[config.mk]
export PLATFORM = ihp-sg13g2
export DESIGN_NAME = osc_reset_sequencer
export DESIGN_NICKNAME = d
export VERILOG_FILES = /design/src/rtl/osc_reset_sequencer.sv
export SDC_FILE = /design/constraint.sdc
export NUM_CORES = 1
export LEC_CHECK = 0
export ABC_AREA = 1
export ABC_CLOCK_PERIOD_IN_PS = 1800
export BUFFER_PORTS_ARGS = -buffer_cell sg13g2_buf_4
export CORE_MARGIN = 30
export CORE_UTILIZATION = 35
export DETAILED_ROUTE_END_ITERATION = 8
export GPL_ROUTABILITY_DRIVEN = 1
export SLEW_MARGIN = 20
export SYNTH_ARGS = -nofsm -noshare
export SYNTH_HDL_FRONTEND = slang
export SYNTH_SLANG_ARGS = --single-unit
[constraint.sdc]
create_clock -name CLK -period 1.8 [get_ports CLK]
set_input_delay 0.36 -clock CLK [delete_from_list [all_inputs] [get_ports CLK]]
set_output_delay 0.36 -clock CLK [all_outputs]
set_load 0.02 [all_outputs]
[src/rtl/osc_reset_sequencer.sv]
// Power-up reset sequencer: sync inputs, filter PLL lock, release fabric then video reset after a stagger.
// Outputs registered from next state; no backpressure. Optional watchdog/FAULT path under OSC_RST_SEQ_WDOG_EN.
module osc_reset_sequencer #(
    parameter int SYNC_STAGES    = 2,
    parameter int LOCK_FILTER    = 16,
    parameter int HOLD_CYCLES    = 200,
    parameter int STAGGER_CYCLES = 20,
    parameter int WDOG_CYCLES    = 20000
) (
    input  logic       CLK,
    input  logic       RESET,
    input  logic       INIT_DONE,
    input  logic       PLL_LOCK,
    input  logic       EXT_RST_N,
    output logic       FABRIC_RESET_N,
    output logic       VIDEO_RESET_N,
    output logic       READY,
    output logic [2:0] SEQ_STATE,
    output logic       WDOG_FAULT
);

    localparam int SEQ_MAX0 = (LOCK_FILTER > HOLD_CYCLES) ? LOCK_FILTER : HOLD_CYCLES;
    localparam int SEQ_MAX  = (SEQ_MAX0 > STAGGER_CYCLES) ? SEQ_MAX0 : STAGGER_CYCLES;
    localparam int CNT_W    = $clog2(SEQ_MAX) + 1;

    if (SYNC_STAGES < 2 || LOCK_FILTER < 1 || HOLD_CYCLES < 1 ||
        STAGGER_CYCLES < 1 || WDOG_CYCLES < 1) begin : g_param_check
        $error("osc_reset_sequencer: illegal parameter value");
    end

    typedef enum logic [2:0] {
        IDLE      = 3'd0,
        WAIT_INIT = 3'd1,
        WAIT_LOCK = 3'd2,
        HOLD      = 3'd3,
        REL_FAB   = 3'd4,
        RUN       = 3'd5,
        FAULT     = 3'd6
    } state_e;

    state_e                 state_q, state_d;
    logic [CNT_W-1:0]       cnt_q, cnt_d;
    logic [SYNC_STAGES-1:0] init_sync_q, init_sync_d;
    logic [SYNC_STAGES-1:0] lock_sync_q, lock_sync_d;
    logic [SYNC_STAGES-1:0] ext_sync_q, ext_sync_d;
    logic                   fab_rst_n_q, fab_rst_n_d;
    logic                   vid_rst_n_q, vid_rst_n_d;
    logic                   ready_q, ready_d;
    logic                   init_s, lock_s, ext_s;

    assign init_s = init_sync_q[SYNC_STAGES-1];
    assign lock_s = lock_sync_q[SYNC_STAGES-1];
    assign ext_s  = ext_sync_q[SYNC_STAGES-1];

    always_comb begin
        init_sync_d = {init_sync_q[SYNC_STAGES-2:0], INIT_DONE};
        lock_sync_d = {lock_sync_q[SYNC_STAGES-2:0], PLL_LOCK};
        ext_sync_d  = {ext_sync_q[SYNC_STAGES-2:0], EXT_RST_N};
    end

`ifdef OSC_RST_SEQ_WDOG_EN
    localparam int WD_W = $clog2(WDOG_CYCLES) + 1;

    logic [WD_W-1:0] wdog_q, wdog_d;
    logic            wdog_fault_q, wdog_fault_d;
    logic            wdog_expired;

    assign wdog_expired = (state_q == WAIT_INIT || state_q == WAIT_LOCK) &&
                          (wdog_q == WD_W'(WDOG_CYCLES - 1));
`endif

    always_comb begin
        state_d = state_q;
        case (state_q)
            IDLE:      if (ext_s) state_d = WAIT_INIT;
            WAIT_INIT: if (init_s) state_d = WAIT_LOCK;
            WAIT_LOCK: if (lock_s && cnt_q == CNT_W'(LOCK_FILTER - 1)) state_d = HOLD;
            HOLD:      if (cnt_q == CNT_W'(HOLD_CYCLES - 1)) state_d = REL_FAB;
            REL_FAB:   if (cnt_q == CNT_W'(STAGGER_CYCLES - 1)) state_d = RUN;
            RUN:       state_d = RUN;
            FAULT:     if (cnt_q == CNT_W'(HOLD_CYCLES - 1)) state_d = IDLE;
            default:   state_d = IDLE;
        endcase
`ifdef OSC_RST_SEQ_WDOG_EN
        if (wdog_expired) state_d = FAULT;
`endif
        // Lock loss and external request override everything, ext last so it wins.
        if (!lock_s && (state_q == HOLD || state_q == REL_FAB || state_q == RUN)) state_d = WAIT_LOCK;
        if (!ext_s) state_d = IDLE;

        cnt_d = cnt_q;
        if (state_d != state_q) begin
            cnt_d = '0;
        end else if (state_q == WAIT_LOCK && !lock_s) begin
            cnt_d = '0;
        end else if (cnt_q != '1) begin
            cnt_d = cnt_q + CNT_W'(1);
        end

        fab_rst_n_d = (state_d == REL_FAB) || (state_d == RUN);
        vid_rst_n_d = (state_d == RUN);
        ready_d     = (state_d == RUN);
    end

`ifdef OSC_RST_SEQ_WDOG_EN
    always_comb begin
        wdog_d = '0;
        if ((state_q == WAIT_INIT || state_q == WAIT_LOCK) &&
            (state_d == WAIT_INIT || state_d == WAIT_LOCK)) begin
            wdog_d = wdog_q + WD_W'(1);
        end
        wdog_fault_d = wdog_fault_q | (state_d == FAULT);
    end

    always_ff @(posedge CLK) begin
        if (RESET) begin
            wdog_q       <= '0;
            wdog_fault_q <= 1'b0;
        end else begin
            wdog_q       <= wdog_d;
            wdog_fault_q <= wdog_fault_d;
        end
    end

    assign WDOG_FAULT = wdog_fault_q;
`else
    assign WDOG_FAULT = 1'b0;
`endif

    always_ff @(posedge CLK) begin
        if (RESET) begin
            state_q     <= IDLE;
            cnt_q       <= '0;
            init_sync_q <= '0;
            lock_sync_q <= '0;
            ext_sync_q  <= '0;
            fab_rst_n_q <= 1'b0;
            vid_rst_n_q <= 1'b0;
            ready_q     <= 1'b0;
        end else begin
            state_q     <= state_d;
            cnt_q       <= cnt_d;
            init_sync_q <= init_sync_d;
            lock_sync_q <= lock_sync_d;
            ext_sync_q  <= ext_sync_d;
            fab_rst_n_q <= fab_rst_n_d;
            vid_rst_n_q <= vid_rst_n_d;
            ready_q     <= ready_d;
        end
    end

    assign FABRIC_RESET_N = fab_rst_n_q;
    assign VIDEO_RESET_N  = vid_rst_n_q;
    assign READY          = ready_q;
    assign SEQ_STATE      = state_q;

endmodule
==> metrics.txt, run 1 <==
post-synthesis register bit count 20; PortBufs 10; top cell type's share of synthesized area 0.513; routed length per placed instance 17.8 um; clock slew at reported path FFs 0.04 ns; PnR worst setup slack 0.410 ns; Synth cell types 17; initial antenna violation count 0; worst r2r src SEQ_STATE[1]; number of global-route vias before repair 812; diode count 0; DR DRC count 0; Critical Path Start Type flop; status finished clean; share of layout cells above drive strength 1 0.151; CTS Hold Bufs 0; synthesized instance count around 130; CTS Buf Count 5; Cells after DPL approximately 160; area of the die 0.0179 mm2; DP Worst Slack 0.432 ns; dominant cell type by area after synthesis dfrbpq_1; DR vias 866; Starting Density 0.362; All-Layer GR Usage 0.0245; CP endpoint kind flop; I/O pin cnt 12; Clock Sinks 20; post-synthesis sequential area ratio 0.513; row cnt 19; hpwl dp between 2000 and 2500 um; CTS H-tree lvls 2; Synth Cell Area around 0.0019 mm2; # fillers 337; Vias/cell approximately 5.2; final slew viol count 0; nets@finish 173; Mean Syn Cell Area approximately 14 um2; die boundary width 134 um; arrival time worst endpoint approximately 1.4 ns; CTS Buffer Depth 2; first-pass GRT wire length roughly 4700 um; Tightest Hold Check Type reg2reg; pin count of the biggest net entering global routing 8; Max-slew headroom 0.932; Metal4 wire len 88 um; synthesis warning total 1; Slew @ Worst Pin around 0.17 ns; Tap Cells 0; Tcrit/Tclk final 0.772; largest cells by area after synthesis dfrbpq_1, nand2_1, nor3_1, nor2_1, nor2b_1; R2R cell count 11; commonest non-fill, non-tap cell in the layout nand2_1; Tmin final 1.39 ns; Skew-Pair Late Insertion Delay approximately 0.19 ns; final hold vios 0; RR Endpoint cnt_q[0]; MaxCap Viol Count 0; Area Growth Syn to Fin 18.6%; WHS Path Cells 1; RSZ-0062 raised after global routing no; Achievable Freq 719 MHz; max-fanout violation count 0; Peak VDD IR 2.66 mV; WP data required 1.85 ns; clk_skew 0.000530 ns; wire length on Metal3 1190 um; Worst Hold Launch init_sync_q[0]; Iteration-0 DRC Markers 26; Core Area between 0.005 and 0.006 mm2; post-route ant nets 0; Die H 134 um; Routability Congestion 0.469; setup_tns 0 ns; Hold EP init_sync_q[1]; Clock Tree Root buf_4; Setup Fix Bufs, Post-CTS 0; LEAKAGE 194 nW; power per cell area 374 mW/mm2; grt total ovfl 0; Max FO, Critical Path 7; Metal2 wire length 1680 um; total iterations of the first detailed-routing run 4; Post-CTS Resized 0; post-route non-filler standard cell count around 170; CTS tree done; flop2flop setup slack 0.41 ns; most frequent cells in the layout nand2_1, dfrbpq_1, tiehi; Crit Path Class reg2reg; final setup fails 0; Routed WL 2960 um
how the worst max path moves through the flow:
stage                     endpoint  slack, ns         start
final                     cnt_q[0]       0.41  SEQ_STATE[1]
after global routing      cnt_q[7]       0.26      cnt_q[0]
after CTS                 cnt_q[7]       0.41      cnt_q[0]
after detailed placement  cnt_q[7]       0.43      cnt_q[0]
after global placement    cnt_q[7]       0.43  SEQ_STATE[1]
after floorplan           cnt_q[0]       0.64  SEQ_STATE[0]
state kept, by name, summed over array words and instances (netlist names):
signal / flops
FABRIC_RESET_N: 1
READY: 1
SEQ_STATE: 3
cnt_q: 9
ext_sync_q: 2
init_sync_q: 2
lock_sync_q: 2
worst max-delay path, stage by stage (launching register included):
cell and delay (ns):
dfrbpq_1 0.22, inv_2 0.07, nand2_1 0.09, nor3_1 0.16, nand2_1 0.07, nand2_1 0.04
nand2_1 0.05, nand2_1 0.05, nand2_2 0.08, xnor2_1 0.14, buf_1 0.15, nor3_1 0.13
through the flow:
stage	power (mW)	cell area, um2	hold WS (ns)	utilization
2_1_floorplan	0.648	2050	0.246	-
3_3_place_gp	0.659	2190	0.249	0.416
3_5_place_dp	0.659	2190	0.253	0.416
4_1_cts	0.859	2270	0.264	0.430
5_1_grt	0.881	2270	0.273	0.430
6_report	0.848	2270	0.261	0.430
per-layer routing:
| layer | up-vias | GRT usage |
|---|---|---|
| Metal4 | 2 | 0 |
| Metal2 | 359 | 0.0627 |
| Metal3 | 28 | 0.0382 |
| Metal1 | 477 | - |
| Metal5 | - | 0 |
cells in the mapped netlist (all sizes together):
master  number
inv         14
nor2        20
xnor2        4
o21ai        3
xor2         1
tiehi        1
dfrbpq      20
nor3        17
nand3        8
buf          3
nor2b       10
nand2       26
a21oi        4
tielo        1
area by class of cell:
type / instances / area [um2] / area share
Timing Repair Buffer: 13 / 167 / 0.0737
Multi-Input combinational cell: 93 / 813 / 0.359
Sequential cell: 20 / 980 / 0.432
Inverter: 14 / 81.6 / 0.0360
Tie cell: 21 / 152 / 0.0673
Clock buffer: 5 / 72.6 / 0.0320
kinds of logic after synthesis:
family	share of synthesized area
other	0.00760
AO/OA/AOI/OAI	0.0332
XOR/XNOR	0.0380
AND/OR/NAND/NOR	0.354
flip-flops	0.513
buffers and inverters	0.0541
report_power, final:
group / switching [mW] / total [mW] / internal, mW
Sequential: 0.00523 / 0.619 / 0.614
Combinational: 0.0190 / 0.0344 / 0.0154
Clock: 0.0928 / 0.195 / 0.102
Total: 0.117 / 0.848 / 0.731
(Power assumes the default switching activity.)
==> run 2: changes to the inputs <==
- ABC_CLOCK_PERIOD_IN_PS: 1800 -> 1300
- clock period: 1.8 -> 1.3 ns (I/O delays scaled with it)
==> run 2 against run 1 <==
- via count grew 11%
- sequential power grew 39%
- wire length grew 15%
- die area is the same
- sequential share of layout area shrank 5.1 points
- first-iteration DRC count grew 7.7%
- largest cell class unchanged
==> metrics.txt, run 2 (synthesis gave the netlist of run 1 again) <==
status finished clean; Clock Tree Root buf_4; diode count 0 (unchanged); pin count of the biggest net entering global routing 8 (unchanged); Core Area 0.00527 mm2 (unchanged); CTS Hold Bufs 0 (unchanged); Max FO, Critical Path 4 (-3); DR DRC count 0 (unchanged); hpwl dp 2450 um (+2.7%); most frequent cells in the layout buf_1, tiehi, nand2_1; Tightest Hold Check Type in2reg; Area Growth Syn to Fin 37.0%; row cnt 19 (unchanged); Starting Density 0.362 (unchanged); I/O pin cnt 12 (unchanged); initial antenna violation count 0 (unchanged); final setup fails 0 (unchanged); CTS Buf Count 5 (unchanged); number of global-route vias before repair 881 (+8.5%); CP endpoint kind flop; multi-input logic area 900 um2 (+11%); post-route ant nets 0 (unchanged); area of the die 0.0179 mm2 (unchanged); Crit Path Class reg2reg; Tmin final 1.26 ns (-0.131 ns); flop2flop setup slack 0.04 ns (-0.37 ns); total iterations of the first detailed-routing run 4 (unchanged); power per cell area 456 mW/mm2 (+22%); share of layout cells above drive strength 1 0.299 (+0.148); Critical Path Start Type flop; clock slew at reported path FFs 0.04 ns (about the same); CTS H-tree lvls 2 (unchanged); final hold vios 0 (unchanged); Peak VDD IR 5.57 mV (+110%); MaxCap Viol Count 0 (unchanged); arrival time worst endpoint 1.31 ns (-0.13 ns); CTS tree done; Routability Congestion 0.472 (+0.83%); WP data required 1.35 ns (-0.50 ns); nets@finish 201 (+16%); Routed WL 3410 um (+15%); Vias/cell 4.96 (-4.8%); Slew @ Worst Pin 0.167 ns (-0.00406 ns); PortBufs 10 (unchanged); Final Power 1.19 mW (+41%); Tap Cells 0 (unchanged); Iteration-0 DRC Markers 28 (+7.7%); hold slack 0.223 ns (-0.0380 ns); final slew viol count 0 (unchanged); Clock Sinks 20 (unchanged); Tcrit/Tclk final 0.969 (+0.196); clk_skew 0.00131 ns (+0.000775 ns); Max-slew headroom 0.934 (+0.00162); placement-stage cell area 0.00226 mm2 (+3.1%); Die H 134 um (unchanged); max-fanout violation count 0 (unchanged); DR vias 963 (+11%); Skew-Pair Late Insertion Delay 0.18 ns (about the same); die boundary width 134 um (unchanged); first-pass GRT wire length 4940 um (+4.3%); final instance area 0.00262 mm2 (+16%); Achievable Freq 794 MHz (+10%); Largest Register cnt_q; routed length per placed instance 17.6 um (-1.4%); fin util 0.496 (+0.0667); CTS Buffer Depth 2 (unchanged); # fillers 317 (-5.9%); Reg area 998 um2 (+1.9%); All-Layer GR Usage 0.0250 (+0.000450); LEAKAGE 178 nW (-8.1%); commonest non-fill, non-tap cell in the layout buf_1; grt total ovfl 0 (unchanged); max reg flops 9 (unchanged)
[run 2: area by class of cell]
cell class                 instances  area share
clock buffer                       5      0.0277
inverter                          14      0.0333
multi-input combinational         93       0.344
sequential                        20       0.381
tie                               21      0.0582
timing repair buffer              41       0.156
[run 2: path summary, 6_finish.rpt]
kind	startpoint	to	cells after the start
worst max-delay path	cnt_q[0]	cnt_q[5]	10
worst min-delay path	INIT_DONE	init_sync_q[0]	2
worst max register to register	cnt_q[0]	cnt_q[5]	10
worst min register to register	lock_sync_q[0]	lock_sync_q[1]	1
[run 2: repair_timing]
action	4_1_cts	5_1_grt
endpoints found under the setup margin	3	11
setup buffers	3	16
hold endpoints to repair	0	0
resized for setup	1	31
pin swaps	1	8
[run 2: through the flow]
step	setup WS (ns)	TNS, ns	instances
global placement	0.0272	0	170
detailed placement	-0.0275	-0.0275	170
floorplan	0.141	0	151
global route	-0.0721	-0.399	194
finish	0.0407	0	194
CTS	0.00723	0	178
[run 2: routing by layer]
metal   track usage  routed length (um)  vias to the layer above
Metal5            0                   0                        -
Metal4            0                  64                        0
Metal3       0.0362                1300                       17
Metal2       0.0673                2050                      410
Metal1            -                   -                      536
[run 2: worst max-delay path: stages, from the launching register on]
cell	delay, ns
dfrbpq_2	0.21
nand3_1	0.16
nor2_2	0.12
nand2_1	0.07
nand2_1	0.05
nand2_1	0.06
nand2_1	0.05
nand2_2	0.05
xnor2_1	0.12
buf_2	0.13
nor3_2	0.11
[run 2: report_power, final]
part / switching [mW] / internal, mW
logic: 0.0346 / 0.0315
registers: 0.00712 / 0.853
clock network: 0.126 / 0.141
==> run 3: changes to the inputs <==
- CORE_AREA: unset -> 30 30 93 96
- CORE_MARGIN: 30 -> unset
- CORE_UTILIZATION: 35 -> unset
- DIE_AREA: unset -> 0 0 123 126
- PLACE_DENSITY: unset -> 0.7
==> run 3 against run 2 <==
- the run now ends with setup timing unresolved
- flip-flop and latch count unchanged
- design area grew 0.83%
- maximum frequency fell by 4.2%
- core utilization up 16 points
- setup slack worse by 0.055 ns
- clock skew is 0.0015 ns higher
- clock power down 24%
- via count is 7.0% higher
- critical path type unchanged
- critical endpoint is now cnt_q[3]
==> metrics.txt, run 3 (synthesis gave the netlist of run 1 again) <==
status finished, violations left; failing checks setup timing; arrival time worst endpoint 1.37 ns (+0.06 ns); DR DRC count 0 (unchanged); Hold EP init_sync_q[0]; most frequent cells in the layout buf_1, tiehi, nand2_2, nand2_1; PnR worst setup slack -0.0142 ns (-0.0549 ns); initial antenna violation count 0 (unchanged); first-pass GRT wire length 5390 um (+9.0%); All-Layer GR Usage 0.0315 (+0.00652); Tightest Hold Check Type in2reg; power per cell area 426 mW/mm2 (-6.5%); RR Endpoint cnt_q[3]; flop2flop setup slack -0.01 ns (-0.05 ns); hpwl dp 2670 um (+9.0%); CTS Buffer Depth 2 (unchanged); Starting Density 0.476 (+0.114); # fillers 201 (-37%); Skew-Pair Late Insertion Delay 0.19 ns (about the same); Tmin final 1.31 ns (+0.0549 ns); Tap Cells 0 (unchanged); Routed WL 4020 um (+18%); Final Power 1.13 mW (-5.7%); Tcrit/Tclk final 1.01 (+0.0423); Reg area 996 um2 (-0.18%); R2R cell count 11 (+1); Iteration-0 DRC Markers 65 (+130%); row cnt 17 (-2); Metal4 wire len 251 um (+290%); diode count 0 (unchanged); Die H 126 um (-5.9%); final setup fails 2 (+2); setup_tns -0.0205 ns (-0.0205 ns); I/O pin cnt 12 (unchanged); clk_skew 0.00283 ns (+0.00152 ns); number of global-route vias before repair 904 (+2.6%); Clock Sinks 20 (unchanged); final hold vios 0 (unchanged); WP data required 1.36 ns (about the same); Area Growth Syn to Fin 38.2%; Max-slew headroom 0.925 (-0.00882); CP endpoint kind flop; total iterations of the first detailed-routing run 4 (unchanged); area of the die 0.0155 mm2 (-14%); DP Worst Slack -0.0394 ns (-0.0119 ns); final slew viol count 0 (unchanged); Critical Path Start Type flop; CTS Hold Bufs 0 (unchanged); max-fanout violation count 0 (unchanged); Largest Register cnt_q; Metal2 wire length 2190 um (+6.8%); post-route ant nets 0 (unchanged); LEAKAGE 101 nW (-43%); worst r2r src SEQ_STATE[2]; grt total ovfl 0 (unchanged); die boundary width 123 um (-8.1%); MaxCap Viol Count 0 (unchanged); Achievable Freq 761 MHz (-4.2%); Peak VDD IR 4.30 mV (-23%); placement-stage cell area 0.00227 mm2 (+0.24%); final instance area 0.00264 mm2 (+0.83%); Core Area 0.00401 mm2 (-24%); routed length per placed instance 20.8 um (+19%); Max FO, Critical Path 4 (unchanged); clock slew at reported path FFs 0.06 ns (+0.02 ns); Clock Tree Root buf_2; max reg flops 9 (unchanged); Slew @ Worst Pin 0.189 ns (+0.0221 ns); nets@finish 200 (-0.50%); wire length on Metal3 1580 um (+22%); CTS Buf Count 5 (unchanged); Vias/cell 5.34 (+7.5%); pin count of the biggest net entering global routing 9 (+1); RSZ-0062 raised after global routing yes; WHS Path Cells 2 (unchanged); CTS tree done; Crit Path Class reg2reg; share of layout cells above drive strength 1 0.347 (+0.0482); Routability Congestion 0.485 (+2.7%); hold slack 0.214 ns (-0.00885 ns); PortBufs 10 (unchanged); commonest non-fill, non-tap cell in the layout buf_1; Worst Hold Launch INIT_DONE; DR vias 1,030 (+7.0%); multi-input logic area 936 um2 (+4.0%); CTS H-tree lvls 2 (unchanged)
run 3: cell count changes in the layout (fill, tap and decap cells not counted), moves of 5 or more:
cell     previous run  this run
nand2_1            18        13
buf_4              15        10
buf_2               3         8
nand2_2             8        13
run 3: worst max-delay path by stage:
stage	startpoint	endpoint	slack, ns
global placement	cnt_q[4]	cnt_q[4]	0.009
finish	SEQ_STATE[2]	cnt_q[3]	-0.01
floorplan	SEQ_STATE[0]	cnt_q[0]	0.14
detailed placement	cnt_q[0]	cnt_q[4]	-0.04
global route	SEQ_STATE[2]	cnt_q[3]	-0.07
CTS	SEQ_STATE[2]	cnt_q[4]	0.003
run 3: worst max-delay path, cell delays in order (launching register included):
cell	delay, ns
dfrbpq_2	0.22
inv_4	0.04
nand3_1	0.17
a21oi_2	0.13
nor2_2	0.06
nand3_1	0.07
buf_2	0.10
nand3_1	0.08
nand2_1	0.06
nand2_2	0.07
buf_1	0.09
nor3_1	0.09
run 3: per-stage QoR:
step                      utilization  cells
after global routing            0.658    193
after global placement          0.565    169
after detailed placement        0.565    169
after CTS                       0.583    176
final                           0.658    193
after floorplan                     -    151
run 3: what timing repair did:
| item | in CTS | in global routing |
|---|---|---|
| resized for setup | 4 | 38 |
| setup endpoints to repair | 9 | 10 |
| setup buffers | 2 | 17 |
| pin swaps | 3 | 17 |
run 3: area by class of cell:
type                    instances  area share
flip-flops and latches         20       0.377
multi-input cells              93       0.355
inverters                      14      0.0351
tie cells                      21      0.0577
repair buffers                 40       0.158
clock buffers                   5      0.0172
run 3: metal layers:
layer / share of wire / up-vias / track usage
Metal3: 0.39 / 40 / 0.0471
Metal2: 0.54 / 455 / 0.0837
Metal5: 0 / - / 0
Metal1: - / 535 / -
Metal4: 0.062 / 0 / 0
run 3: power by group:
group / internal, mW / total (mW) / switching, mW
Clock: 0.0766 / 0.204 / 0.128
Combinational: 0.0304 / 0.0661 / 0.0357
Sequential: 0.848 / 0.855 / 0.00760
Total: 0.955 / 1.13 / 0.171
